===== config.mk =====
export PLATFORM = ihp-sg13g2
export DESIGN_NAME = display_scanner_flat
export DESIGN_NICKNAME = d
export VERILOG_FILES = /design/src/rtl/display_scanner_if.sv /design/src/rtl/display_scanner.sv /design/src/flat_wrapper.sv
export SDC_FILE = /design/constraint.sdc
export NUM_CORES = 1
export LEC_CHECK = 0
export BUFFER_PORTS_ARGS = -buffer_cell sg13g2_buf_2
export CAP_MARGIN = 5
export CORE_MARGIN = 24
export CORE_UTILIZATION = 61
export DETAILED_ROUTE_END_ITERATION = 6
export PLACE_DENSITY = 0.89
export SETUP_SLACK_MARGIN = 0.15
export SKIP_CTS_REPAIR_TIMING = 1
export SYNTH_ARGS = -nofsm -noshare
export SYNTH_HDL_FRONTEND = slang
export SYNTH_SLANG_ARGS = --single-unit

===== constraint.sdc =====
create_clock -name clk -period 1.85 [get_ports clk]
set_input_delay 0.185 -clock clk [delete_from_list [all_inputs] [get_ports clk]]
set_output_delay 0.185 -clock clk [all_outputs]
set_load 0.005 [all_outputs]

===== src/rtl/display_scanner_if.sv =====
// Bus between a display_scanner and its controller: value load strobe in, scan outputs out.
// No latency of its own; the load strobe is always accepted, so there is no backpressure.
// master: the side that loads values; slave: the scanner itself.
interface display_scanner_if;
    logic        load;
    logic [31:0] value;
    logic [7:0]  digit_en;
    logic [3:0]  nibble;
    logic [7:0]  digitselect;
    logic        pending;

    modport master (
        output load, value, digit_en,
        input  nibble, digitselect, pending
    );

    modport slave (
        input  load, value, digit_en,
        output nibble, digitselect, pending
    );
endinterface


===== src/rtl/display_scanner.sv =====
// Eight-digit seven-segment scan driver with a frame-boundary double buffer (LEADING_ZERO_BLANK_EN optional).
// Load reaches the display after 1 to 8*2^DIV_BITS cycles; outputs come from registered state only.
// No backpressure: a load is always taken, and it overwrites any value still waiting for commit.
module display_scanner #(
    parameter int DIV_BITS = 17
) (
    input  logic           clk,
    input  logic           reset_n,
    display_scanner_if.slave bus
);

    localparam logic [DIV_BITS-1:0] CNT_ONE = DIV_BITS'(1);

    logic [DIV_BITS-1:0] cnt;
    logic [2:0]          idx;
    logic [31:0]         disp_val;
    logic [7:0]          disp_en;
    logic [31:0]         pend_val;
    logic [7:0]          pend_en;
    logic                pend_flag;

    logic tick;
    logic commit;
    logic lit;

    assign tick   = &cnt;
    assign commit = tick && (idx == 3'd7) && pend_flag;

    always_ff @(posedge clk or negedge reset_n) begin
        if (!reset_n) begin
            cnt       <= '0;
            idx       <= 3'd0;
            disp_val  <= 32'd0;
            disp_en   <= 8'hFF;
            pend_val  <= 32'd0;
            pend_en   <= 8'd0;
            pend_flag <= 1'b0;
        end else begin
            cnt <= cnt + CNT_ONE;
            if (tick) begin
                idx <= idx + 3'd1;
            end
            // Commit reads the pending buffer before a same-cycle load replaces it.
            if (commit) begin
                disp_val <= pend_val;
                disp_en  <= pend_en;
            end
            if (bus.load) begin
                pend_val  <= bus.value;
                pend_en   <= bus.digit_en;
                pend_flag <= 1'b1;
            end else if (commit) begin
                pend_flag <= 1'b0;
            end
        end
    end

`ifdef LEADING_ZERO_BLANK_EN
    logic [7:0] blank;

    // Digit i goes dark when it and every digit to its left hold zero.
    always_comb begin
        blank = 8'd0;
        for (int i = 1; i < 8; i++) begin
            blank[i] = ((disp_val >> (4 * i)) == 32'd0);
        end
    end

    assign lit = disp_en[idx] & ~blank[idx];
`else
    assign lit = disp_en[idx];
`endif

    assign bus.nibble      = disp_val[{idx, 2'b00} +: 4];
    assign bus.digitselect = lit ? ~(8'h01 << idx) : 8'hFF;
    assign bus.pending     = pend_flag;

endmodule


===== src/flat_wrapper.sv =====
// flat-port wrapper written by rule: the top's interface ports become plain ports
module display_scanner_flat 
#(
    parameter int DIV_BITS = 17
)
  (clk, reset_n, bus_load, bus_value, bus_digit_en, bus_nibble, bus_digitselect, bus_pending);
  display_scanner_if bus_i ();
  input  logic clk;
  input  logic reset_n;
  input wire logic [$bits(bus_i.load)-1:0] bus_load;
  input wire logic [$bits(bus_i.value)-1:0] bus_value;
  input wire logic [$bits(bus_i.digit_en)-1:0] bus_digit_en;
  output wire logic [$bits(bus_i.nibble)-1:0] bus_nibble;
  output wire logic [$bits(bus_i.digitselect)-1:0] bus_digitselect;
  output wire logic [$bits(bus_i.pending)-1:0] bus_pending;
  assign bus_i.load = bus_load;
  assign bus_i.value = bus_value;
  assign bus_i.digit_en = bus_digit_en;
  assign bus_nibble = bus_i.nibble;
  assign bus_digitselect = bus_i.digitselect;
  assign bus_pending = bus_i.pending;
  display_scanner #(.DIV_BITS(DIV_BITS)) u_core (.clk(clk), .reset_n(reset_n), .bus(bus_i));
endmodule

**Word-level counts from Yosys, hierarchy flattened**

Index checks and enable logic that the tools add are counted.

- Bits in registers: 101
- Input bits: 43
- Output and inout bits: 13
- Word-level logic and storage cells: 23

- Reductions and logical operators: 4
- Equality and inequality tests: 1
- Bitwise gates (word level): 1
- Magnitude comparators: 1
- Add/sub/neg operators: 2
- Shifts and indexed selects: 2
- Multiplexer cells: 5

Operator list:

| kind | number |
|---|---|
| $shiftx A32 B6 Y4 | 1 |
| $add A17 B1 Y17 const B | 1 |
| $reduce_and A17 Y1 | 1 |
| $mux W8 | 1 |
| $not A8 Y8 | 1 |
| $shl A1 B3 Y8 const A | 1 |
| $lt A3 B4 Y1 const B | 1 |
| $add A3 B1 Y3 const B | 1 |
| $bmux W1 S3 | 1 |
| $eq A3 B3 Y1 const B | 1 |
| $mux W1 | 3 |
| $logic_and A1 B1 Y1 | 2 |
| $reduce_bool A2 Y1 | 1 |

**Logic depth before layout (Yosys ltp)**

Gate-level depths: netlist of run 1.

- Word-level depth: 5
- Gate-level depth with buffers: 6
- Depth with buffers taken out: 4

**Worst setup path before layout of run 1**

Ideal clock, no wire load.

- Path kind: reg2reg
- Start point: register u_core.cnt[1]
- End point: register u_core.disp_val[0]
- Library setup time: 0.122 ns
- Arrival: 1.130 ns
- Path buffers: 2
- Required time: 1.728 ns
- Clock period less this slack: 1.252 ns
- Cell stages (with the launch flop): 7
- Slack: 0.598 ns
- Cell sequence: dfrbpq_1 nand4_1 nor4_2 and3_1 buf_8 buf_16 mux2_1

- Longest elaborated chain between the ends: 3

Ends and longest elaborated chain:

| element | RTL line | text |
|---|---|---|
| start: declaration | display_scanner.sv:14 | `logic [DIV_BITS-1:0] cnt;` |
| start signal: assignment | display_scanner.sv:39 | `cnt <= cnt + CNT_ONE;` |
| $reduce_and A17 Y1 | display_scanner.sv:26 | `assign tick = &cnt;` |
| $logic_and A1 B1 Y1 (2 in a row) | display_scanner.sv:27 | `assign commit = tick && (idx == 3'd7) && pend_flag;` |
| end signal: assignment | display_scanner.sv:45 | `disp_val <= pend_val;` |
| end: declaration | display_scanner.sv:16 | `logic [31:0] disp_val;` |

Every way passes these cells.
A chain may end at the register's enable or synchronous reset.

**Final worst setup path of run 1**

- Start point: register u_core.cnt[11]
- End point: register u_core.disp_val[3]

The elaborated chain is that of the path after synthesis.

==> qor.yml, run 1 <==
sta:
  drv_slew: 0
  hold_ws_ns: 0.0119
  clock_skew_ns: 0.00414
  fin_crit_sh_pct: 83.5
  tns_ns: 0
  max_freq_mhz: 647
  final-hold-violation-count: 0
  fin_ws_ns: 0.304
  tightest_slew_ns: 0.360
  maxSlewHeadroom_pct: 85.6
  setup_violations: 0
  rsz0062_at_grt: "no"
  drv_fanout: 1
  period_needed_ns: 1.55
synthesis:
  synth.top_cells.by_area: "dfrbpq_1, mux2_1, mux4_1, xnor2_1, buf_16"
  synthFlopType: "dfrbpq_1"
  syn_area_per_cell_sq_um: 26.6
  postSynthCellCount: 295
  synth_area_sq_um: 7840
  synth_top_area_share_pct: 63.1
  synth-warning-count: 1
  synth_cell_type_count: 23
  ys_ff_latch: 101
  synth_nets: 338
  yosys-top-cells-count: "dfrbpq_1, mux2_1, inv_1"
  yosys.area.top_type: "dfrbpq_1"
  synth.most_common_cell: "dfrbpq_1"
  yosysSeqAreaShare_pct: 63.1
power_and_ir_drop:
  pwr-share-comb_pct: 3.2
  internal_power_mw: 3.76
  p_switching_mw: 0.603
  p_leak_nw: 286
  p_sw_share_pct: 13.8
  sequentialPowerShare_pct: 69.7
  p_clk_share_pct: 27.1
  max-vdd-ir-drop_mv: 5.03
  p_per_area_nw_per_um2: 493
  p_total_mw: 4.36
finish:
  drive_above_1_share_pct: 20.3
  seq_area_sq_um: 4950
  areaGrowthSynthToFinish_pct: 12.8
  fill_cells: 506
  nets: 437
  finalInstanceArea_sq_um: 8850
  multi_input_area_sq_um: 2500
  n_antenna_cell: 0
worst_hold_path:
  hp-class: "in2reg"
routing:
  wl_metal3_microns: 4930
  dr_total_vias: 2467
  drt_first_pass_iters: 4
  drc: 0
  top_layer_used: "Metal4"
  dr.first_iter.drc_count: 132
  routed_wl_microns: 11400
  via_per_inst: 6.12
  wl_metal4_microns: 205
  wl_metal2_microns: 6230
  antenna_left: 0
  avgRoutedWirePerCell_microns: 28.2
critical_path:
  required_ns: 2.07
  max_stage_delay_ns: 0.29
  worstPathArrival_ns: 1.77
  path_cells: "nand4_1 > nor4_2 > and3_1 > buf_8 > buf_2 > mux2_1"
  cp-end-kind: "flip-flop"
  critPathLaunchType: "flip-flop"
  critPathTopFamily: "simple AND/OR/NAND/NOR gates"
  crit_type: "reg2reg"
  slowest_stage: "and3_1"
  crit_buf_inv: 2
  worstPathMaxFanout: 8
grt:
  grt_pass1_vias: 2714
  grt.overflow.total: 0
  grt_max_degree: 17
  antenna_found_initial: 0
  grt_first_pass_wirelength_microns: 18000
  grtUsageTotal_pct: 6.24
placement:
  dp_hpwl_microns: 8820
  pre_cts_ws_ns: 0.264
  portBuffers: 55
  gp_congestion: 0.490
  placed_cell_area_sq_um: 8350
clock_network:
  htreeDepth: 4
  root_buffer: "buf_4"
  clkTransAtPathRegs_ns: 0.04
  cts_tree: "done"
  clkLatencyLatePin_ns: 0.34
  cts_buffer_depth: 2
  numCtsBuffers: 17
  clock_sinks: 101
die:
  core_area_sq_um: 12400
  tap-cell-count: 0
  die_x_microns: 161
  initial_core_util_pct: 63.1
  die_area_sq_um: 26000
  io-pin-count: 56
  rows: 29
  die_h_microns: 161
run_status:
  status: "finished with violations"
  violations: "fanout limit"
run:
  maxCapViolCount: 0
[cell type report]
type | instances | share of cell area [%]
Sequential cell | 101 | 55.9
Multi-Input combinational cell | 159 | 28.3
Timing Repair Buffer | 95 | 9.42
Clock buffer | 17 | 4.43
Inverter | 20 | 1.23
Clock inverter | 11 | 0.677
[path summary, 6_finish.rpt]
kind                                     startpoint                        endpoint  cells past startpoint  slack, ns
max in group asynchronous                   reset_n   u_core.pend_en[3]$_DFFE_PN0P_                      4       1.19
setup reg to reg           u_core.cnt[11]$_DFF_PN0_  u_core.disp_val[3]$_DFFE_PN0P_                      6       0.30
setup / recovery           u_core.cnt[11]$_DFF_PN0_  u_core.disp_val[3]$_DFFE_PN0P_                      6       0.30
min in group asynchronous                   reset_n  u_core.disp_val[9]$_DFFE_PN0P_                      2       0.23
hold reg to reg            u_core.cnt[12]$_DFF_PN0_        u_core.cnt[12]$_DFF_PN0_                      1       0.28
hold / removal                      bus_digit_en[7]   u_core.pend_en[7]$_DFFE_PN0P_                      3       0.01
[power by group through the flow]
stage                     clock network [mW]  logic [mW]  registers [mW]
after global placement                     0       0.135            3.07
after CTS                               1.20       0.140            3.04
final                                   1.18       0.140            3.04
after global routing                    1.28       0.155            3.04
after floorplan                            0      0.0650            3.06
after detailed placement                   0       0.140            3.07
[cells in the final DEF, fill, tap and decap left out, types with 3 or more instances in the layout]
cell type and instances:
o21ai_1 9, nand3_1 3, buf_1 31, inv_1 31, dfrbpq_1 101, xnor2_1 14, mux4_1 8, buf_8 17
nor2_1 5, xor2_1 5, nand4_1 10, nand2_1 15, mux2_1 75, buf_2 61, and4_1 3, and2_1 3
[sequential cells by signal, summed over array words and instances (netlist names)]
signal              flops
u_core.idx              3
u_core.bus.pending      1
u_core.pend_en          8
u_core.pend_val        32
u_core.disp_en          8
u_core.cnt             17
u_core.disp_val        32
[cell families (layout without fill, tap and decap cells)]
group	count (synthesis)	after routing	synth area share, %
buffers and inverters	35	143	4.93
muxes	84	84	21.5
DFF	101	101	63.1
AOI/OAI and AO/OA	9	9	1.04
xor gates and xnor gates	19	19	3.52
and+or+nand+nor	47	47	5.88
[tightest hold or removal path: cells and delay by family]
kind,cells,cell delay (ns)
compound gates,1,0.04
buf+inv,1,0.06
simple gates,1,0.04
[per-layer routing]
| metal | vias up | track usage, % |
|---|---|---|
| Metal1 | 1329 | - |
| Metal5 | - | 0 |
| Metal4 | 0 | 0 |
| Metal3 | 39 | 9.78 |
| Metal2 | 1099 | 15.9 |
[through the flow]
stage	util, %	std cells
after CTS	70.9	399
final	71.2	403
after global placement	67.2	371
after detailed placement	67.2	371
after floorplan	-	295
after global routing	71.2	403
Note: power is estimated with default switching activity, not from simulation.
==> run 2: changes to the inputs <==
--- a/config.mk
+++ b/config.mk
@@ -8,9 +8,9 @@
 export BUFFER_PORTS_ARGS = -buffer_cell sg13g2_buf_2
 export CAP_MARGIN = 5
 export CORE_MARGIN = 24
-export CORE_UTILIZATION = 61
+export CORE_UTILIZATION = 57
 export DETAILED_ROUTE_END_ITERATION = 6
-export PLACE_DENSITY = 0.89
+export PLACE_DENSITY = 0.84
 export SETUP_SLACK_MARGIN = 0.15
 export SKIP_CTS_REPAIR_TIMING = 1
 export SYNTH_ARGS = -nofsm -noshare
==> constraint.sdc (replaced) <==
create_clock -name clk -period 1.6 [get_ports clk]
set_input_delay 0.16 -clock clk [delete_from_list [all_inputs] [get_ports clk]]
set_output_delay 0.16 -clock clk [all_outputs]
set_load 0.005 [all_outputs]
==> qor.yml, run 2 (synthesis gave the netlist of run 1 again) <==
run_status:
  status: "finished with violations"
  violations: "fanout limit"
worst_hold_path:
  hp-class: "in2reg"
routing:
  dr_total_vias: 2638  # +6.9%
  wl_metal4_microns: 354  # +73%
  dr.first_iter.drc_count: 101  # -23%
  wl_metal3_microns: 5070  # +2.8%
  via_per_inst: 5.94  # -2.9%
  routed_wl_microns: 12700  # +12%
  antenna_left: 0  # unchanged
  drc: 0  # unchanged
  wl_metal2_microns: 7250  # +16%
  top_layer_used: "Metal4"
  drt_first_pass_iters: 4  # unchanged
  avgRoutedWirePerCell_microns: 28.5  # +1.2%
run:
  maxCapViolCount: 0  # unchanged
die:
  die_x_microns: 165  # +2.4%
  core_area_sq_um: 13300  # +7.0%
  io-pin-count: 56  # unchanged
  rows: 30  # +3.4%
  die_h_microns: 165  # +2.4%
  initial_core_util_pct: 59.0  # -4.1 points
  die_area_sq_um: 27300  # +4.9%
  tap-cell-count: 0  # unchanged
power_and_ir_drop:
  p_leak_nw: 315  # +10%
  p_switching_mw: 0.726  # +21%
  p_clk_share_pct: 27.1  # about the same
  p_per_area_nw_per_um2: 537  # +8.9%
  internal_power_mw: 4.40  # +17%
  pwr-share-comb_pct: 4.3  # +1.1 points
  max-vdd-ir-drop_mv: 6.80  # +35%
  p_sw_share_pct: 14.2  # +0.37 points
  sequentialPowerShare_pct: 68.6  # -1.1 points
critical_path:
  crit_type: "reg2out"
  cp-end-kind: "output pin"
  critPathLaunchType: "flip-flop"
  worstPathArrival_ns: 1.21  # -0.56 ns
  rrSetupSlack_ns: 0.25  # -0.05 ns
  required_ns: 1.44  # -0.63 ns
  worstPathMaxFanout: 5  # -3
clock_network:
  numCtsBuffers: 17  # unchanged
  cts_buffer_depth: 2  # unchanged
  cts_tree: "done"
  htreeDepth: 4  # unchanged
  clock_sinks: 101  # unchanged
  clkTransAtPathRegs_ns: 0.04  # about the same
  root_buffer: "buf_4"
  clkLatencyLatePin_ns: 0.34  # about the same
grt:
  grt_first_pass_wirelength_microns: 18900  # +4.8%
  grt.overflow.total: 0  # unchanged
  grtUsageTotal_pct: 6.31  # +0.069 points
  grt_max_degree: 17  # unchanged
  grt_pass1_vias: 2770  # +2.1%
  antenna_found_initial: 0  # unchanged
placement:
  portBuffers: 55  # unchanged
  gp_congestion: 0.480  # -2.1%
  dp_hpwl_microns: 9040  # +2.4%
sta:
  drv_slew: 0  # unchanged
  drv_fanout: 1  # unchanged
  setup_violations: 0  # unchanged
  clock_skew_ns: 0.00306  # -0.00109 ns
  period_needed_ns: 1.37
  hold_ws_ns: 0.0196  # +0.00775 ns
  tns_ns: 0  # unchanged
  tightest_slew_ns: 0.364  # +0.00417 ns
  max_freq_mhz: 731
  final-hold-violation-count: 0  # unchanged
  rsz0062_at_grt: "no"
  fin_crit_sh_pct: 85.5
  maxSlewHeadroom_pct: 85.5  # -0.17 points
finish:
  seq_area_sq_um: 4950  # about the same
  top_regs: "u_core.disp_val x32, u_core.pend_val x32, u_core.cnt x17"
  drive_above_1_share_pct: 20.5  # +0.15 points
  multi_input_area_sq_um: 2500  # unchanged
  n_antenna_cell: 0  # unchanged
  areaGrowthSynthToFinish_pct: 21.7
  nets: 478  # +9.4%
  mostFrequentLayoutCell: "dfrbpq_1"
  fill_cells: 517  # +2.2%
  mostFrequentLayoutCells: "dfrbpq_1, mux2_1, buf_2"
==> run 2: cell count changes in the layout (fill, tap and decap cells not counted) <==
| cell | previous run | this run |
|---|---|---|
| buf_2 | 61 | 63 |
| dfrbpq_2 | 0 | 1 |
| buf_1 | 31 | 26 |
| dfrbpq_1 | 101 | 100 |
| buf_4 | 2 | 8 |
| dlygate4sd3_1 | 1 | 39 |
==> run 2: worst max-delay path: stages (launching register included) <==
cell,delay [ns]
dfrbpq_1,0.24
buf_2,0.16
mux4_1,0.26
mux2_1,0.12
buf_2,0.08
==> run 2: final timing paths <==
path / startpoint / end / cells past startpoint
max: u_core.idx[0]$_DFFE_PN0P_ / bus_nibble[0] / 4
min: bus_value[27] / u_core.pend_val[27]$_DFFE_PN0P_ / 2
max reg2reg: u_core.cnt[11]$_DFF_PN0_ / u_core.disp_val[31]$_DFFE_PN0P_ / 6
min reg2reg: u_core.cnt[15]$_DFF_PN0_ / u_core.cnt[15]$_DFF_PN0_ / 1
max in group asynchronous: reset_n / u_core.pend_en[2]$_DFFE_PN0P_ / 4
min in group asynchronous: reset_n / u_core.pend_val[27]$_DFFE_PN0P_ / 1
==> run 2: routing by layer <==
layer | global-route usage [%] | vias to the layer above
Metal3 | 9.45 | 53
Metal1 | - | 1412
Metal5 | 0 | -
Metal4 | 0.151 | 0
Metal2 | 16.5 | 1173
==> run 2: area by class of cell <==
cell class | instances | area share (%)
clock buffers | 17 | 4.11
flip-flops and latches | 101 | 51.9
repair buffers | 136 | 16.0
multi-input cells | 159 | 26.3
clock inverters | 11 | 0.628
inverters | 20 | 1.14
==> run 2: per-stage QoR <==
stage / instances / area [sq um] / utilization, % / power (mW) / setup WS [ns]
6_report: 444 / 9540 / 71.8 / 5.12 / 0.233
4_1_cts: 401 / 8810 / 66.3 / 5.09 / 0.0458
2_1_floorplan: 295 / 7840 / - / 3.61 / 0.348
5_1_grt: 444 / 9540 / 71.8 / 5.26 / 0.145
3_3_place_gp: 373 / 8360 / 62.9 / 3.71 / 0.164
3_5_place_dp: 373 / 8360 / 62.9 / 3.71 / 0.0771
==> run 2: power groups by stage <==
| stage | sequential, mW | combinational [mW] | clock [mW] |
|---|---|---|---|
| 3_3_place_gp | 3.55 | 0.157 | 0 |
| 4_1_cts | 3.51 | 0.163 | 1.41 |
| 6_report | 3.51 | 0.222 | 1.39 |
| 2_1_floorplan | 3.54 | 0.0751 | 0 |
| 3_5_place_dp | 3.55 | 0.162 | 0 |
| 5_1_grt | 3.52 | 0.242 | 1.50 |
==> run 3: changes to the inputs <==
==> constraint.sdc (replaced) <==
create_clock -name clk -period 1.6 [get_ports clk]
set_input_delay 0.32 -clock clk [delete_from_list [all_inputs] [get_ports clk]]
set_output_delay 0.32 -clock clk [all_outputs]
set_load 0.005 [all_outputs]
==> qor.yml, run 3 (synthesis gave the netlist of run 1 again) <==
routing:
  via_per_inst: 5.97  # +0.50%
  antenna_left: 0  # unchanged
  dr.first_iter.drc_count: 94  # -6.9%
  routed_wl_microns: 11900  # -5.9%
  drt_first_pass_iters: 4  # unchanged
  drc: 0  # unchanged
  dr_total_vias: 2508  # -4.9%
  avgRoutedWirePerCell_microns: 28.4  # -0.48%
sta:
  clock_skew_ns: 0.00663  # +0.00357 ns
  maxSlewHeadroom_pct: 86.1  # +0.62 points
  drv_fanout: 1  # unchanged
  tightest_slew_ns: 0.349  # -0.0155 ns
  tns_ns: 0  # unchanged
  rsz0062_at_grt: "yes"
  setup_violations: 0  # unchanged
  period_needed_ns: 1.42  # +0.0531 ns
  drv_slew: 0  # unchanged
  fin_crit_sh_pct: 88.8  # +3.3 points
  max_freq_mhz: 704  # -3.7%
  final-hold-violation-count: 0  # unchanged
die:
  tap-cell-count: 0  # unchanged
  die_h_microns: 165  # unchanged
  initial_core_util_pct: 59.0  # unchanged
  core_area_sq_um: 13300  # unchanged
  die_x_microns: 165  # unchanged
  die_area_sq_um: 27300  # unchanged
  rows: 30  # unchanged
  io-pin-count: 56  # unchanged
power_and_ir_drop:
  p_total_mw: 5.05  # -1.4%
  p_per_area_nw_per_um2: 555  # +3.3%
  p_leak_nw: 330  # +4.7%
  max-vdd-ir-drop_mv: 3.84  # -44%
grt:
  antenna_found_initial: 0  # unchanged
  grt_max_degree: 17  # unchanged
  grtUsageTotal_pct: 6.27  # -0.044 points
  grt_first_pass_wirelength_microns: 18800  # -0.57%
  grt_pass1_vias: 2783  # +0.47%
  grt.overflow.total: 0  # unchanged
placement:
  dpl.cell_count: 377  # +1.1%
  gp_congestion: 0.483  # +0.69%
  portBuffers: 55  # unchanged
  dp_hpwl_microns: 9250  # +2.4%
clock_network:
  htreeDepth: 4  # unchanged
  clkLatencyLatePin_ns: 0.34  # about the same
  root_buffer: "buf_4"
  cts_tree: "done"
  clock_sinks: 101  # unchanged
  cts_buffer_depth: 2  # unchanged
  clkTransAtPathRegs_ns: 0.04  # about the same
  numCtsBuffers: 17  # unchanged
critical_path:
  required_ns: 1.28  # -0.16 ns
  crit_type: "reg2out"
  rrSetupSlack_ns: 0.26  # about the same
  worstPathArrival_ns: 1.10  # -0.11 ns
  critPathLaunchType: "flip-flop"
  worstPathMaxFanout: 6  # +1
  cp-end-kind: "output pin"
run_status:
  status: "finished with violations"
  violations: "fanout limit"
finish:
  mostFrequentLayoutCells: "dfrbpq_1, mux2_1, buf_2"
  fill_cells: 560  # +8.3%
  drive_above_1_share_pct: 23.6  # +3.1 points
  n_antenna_cell: 0  # unchanged
  final_cells: 420  # -5.4%
  mostFrequentLayoutCell: "dfrbpq_1"
  areaGrowthSynthToFinish_pct: 16.1
  fin_util_pct: 68.5  # -3.3 points
  seq_area_sq_um: 4960  # +0.18%
  top_regs: "u_core.disp_val x32, u_core.pend_val x32, u_core.cnt x17"
  multi_input_area_sq_um: 2510  # +0.14%
  nets: 454  # -5.0%
run:
  maxCapViolCount: 0  # unchanged
worst_hold_path:
  hp-class: "in2reg"
[run 3: changes by cell type in the layout (fill, tap and decap cells not counted), moves of 2 or more]
cell | previous run | this run
dfrbpq_2 | 1 | 6
buf_1 | 26 | 42
inv_2 | 0 | 2
buf_2 | 63 | 61
dlygate4sd3_1 | 39 | 0
dfrbpq_1 | 100 | 95
buf_8 | 17 | 25
inv_1 | 31 | 29
buf_4 | 8 | 1
[run 3: power breakdown]
part | internal, mW | switching (mW)
clock network | 0.776 | 0.597
logic | 0.0876 | 0.0747
registers | 3.48 | 0.0315
total | 4.35 | 0.703
[run 3: worst paths after layout]
check                                          start                              end  depth (start not counted)
setup / recovery           u_core.idx[1]$_DFFE_PN0P_                    bus_nibble[2]                          4
hold / removal                       bus_digit_en[2]    u_core.pend_en[2]$_DFFE_PN0P_                          3
setup reg to reg             u_core.cnt[3]$_DFF_PN0_  u_core.disp_val[27]$_DFFE_PN0P_                          6
hold reg to reg             u_core.cnt[15]$_DFF_PN0_         u_core.cnt[15]$_DFF_PN0_                          1
max in group asynchronous                    reset_n   u_core.pend_val[0]$_DFFE_PN0P_                          3
min in group asynchronous                    reset_n         u_core.cnt[13]$_DFF_PN0_                          2
[run 3: metal layers]
metal   vias up  part of all wire [%]  wire (microns)  global-route usage (%)
Metal1     1366                     -               -                       -
Metal2     1113                    56            6730                    16.4
Metal5        -                     0               0                       0
Metal3       29                    42            5020                    9.48
Metal4        0                   1.5             179                       0
[run 3: through the flow]
stage	instance area [sq um]	hold WS, ns	worst slack [ns]
6_report	9100	0.145	0.180
4_1_cts	8910	0.130	0.00556
3_3_place_gp	8460	0.269	0.156
2_1_floorplan	7840	0.256	0.348
5_1_grt	9100	0.115	0.0986
3_5_place_dp	8460	0.271	0.108
[run 3: cell type report]
type | instances | area share, %
multi-input combinational | 159 | 27.6
clock buffer | 17 | 4.31
timing repair buffer | 112 | 11.8
clock inverter | 11 | 0.658
inverter | 20 | 1.24
sequential | 101 | 54.5
[run 3: critical path, stage by stage, from the launching register on]
cell and delay (ns):
dfrbpq_2 0.21, buf_8 0.09, mux4_1 0.25, mux2_1 0.13, buf_2 0.08
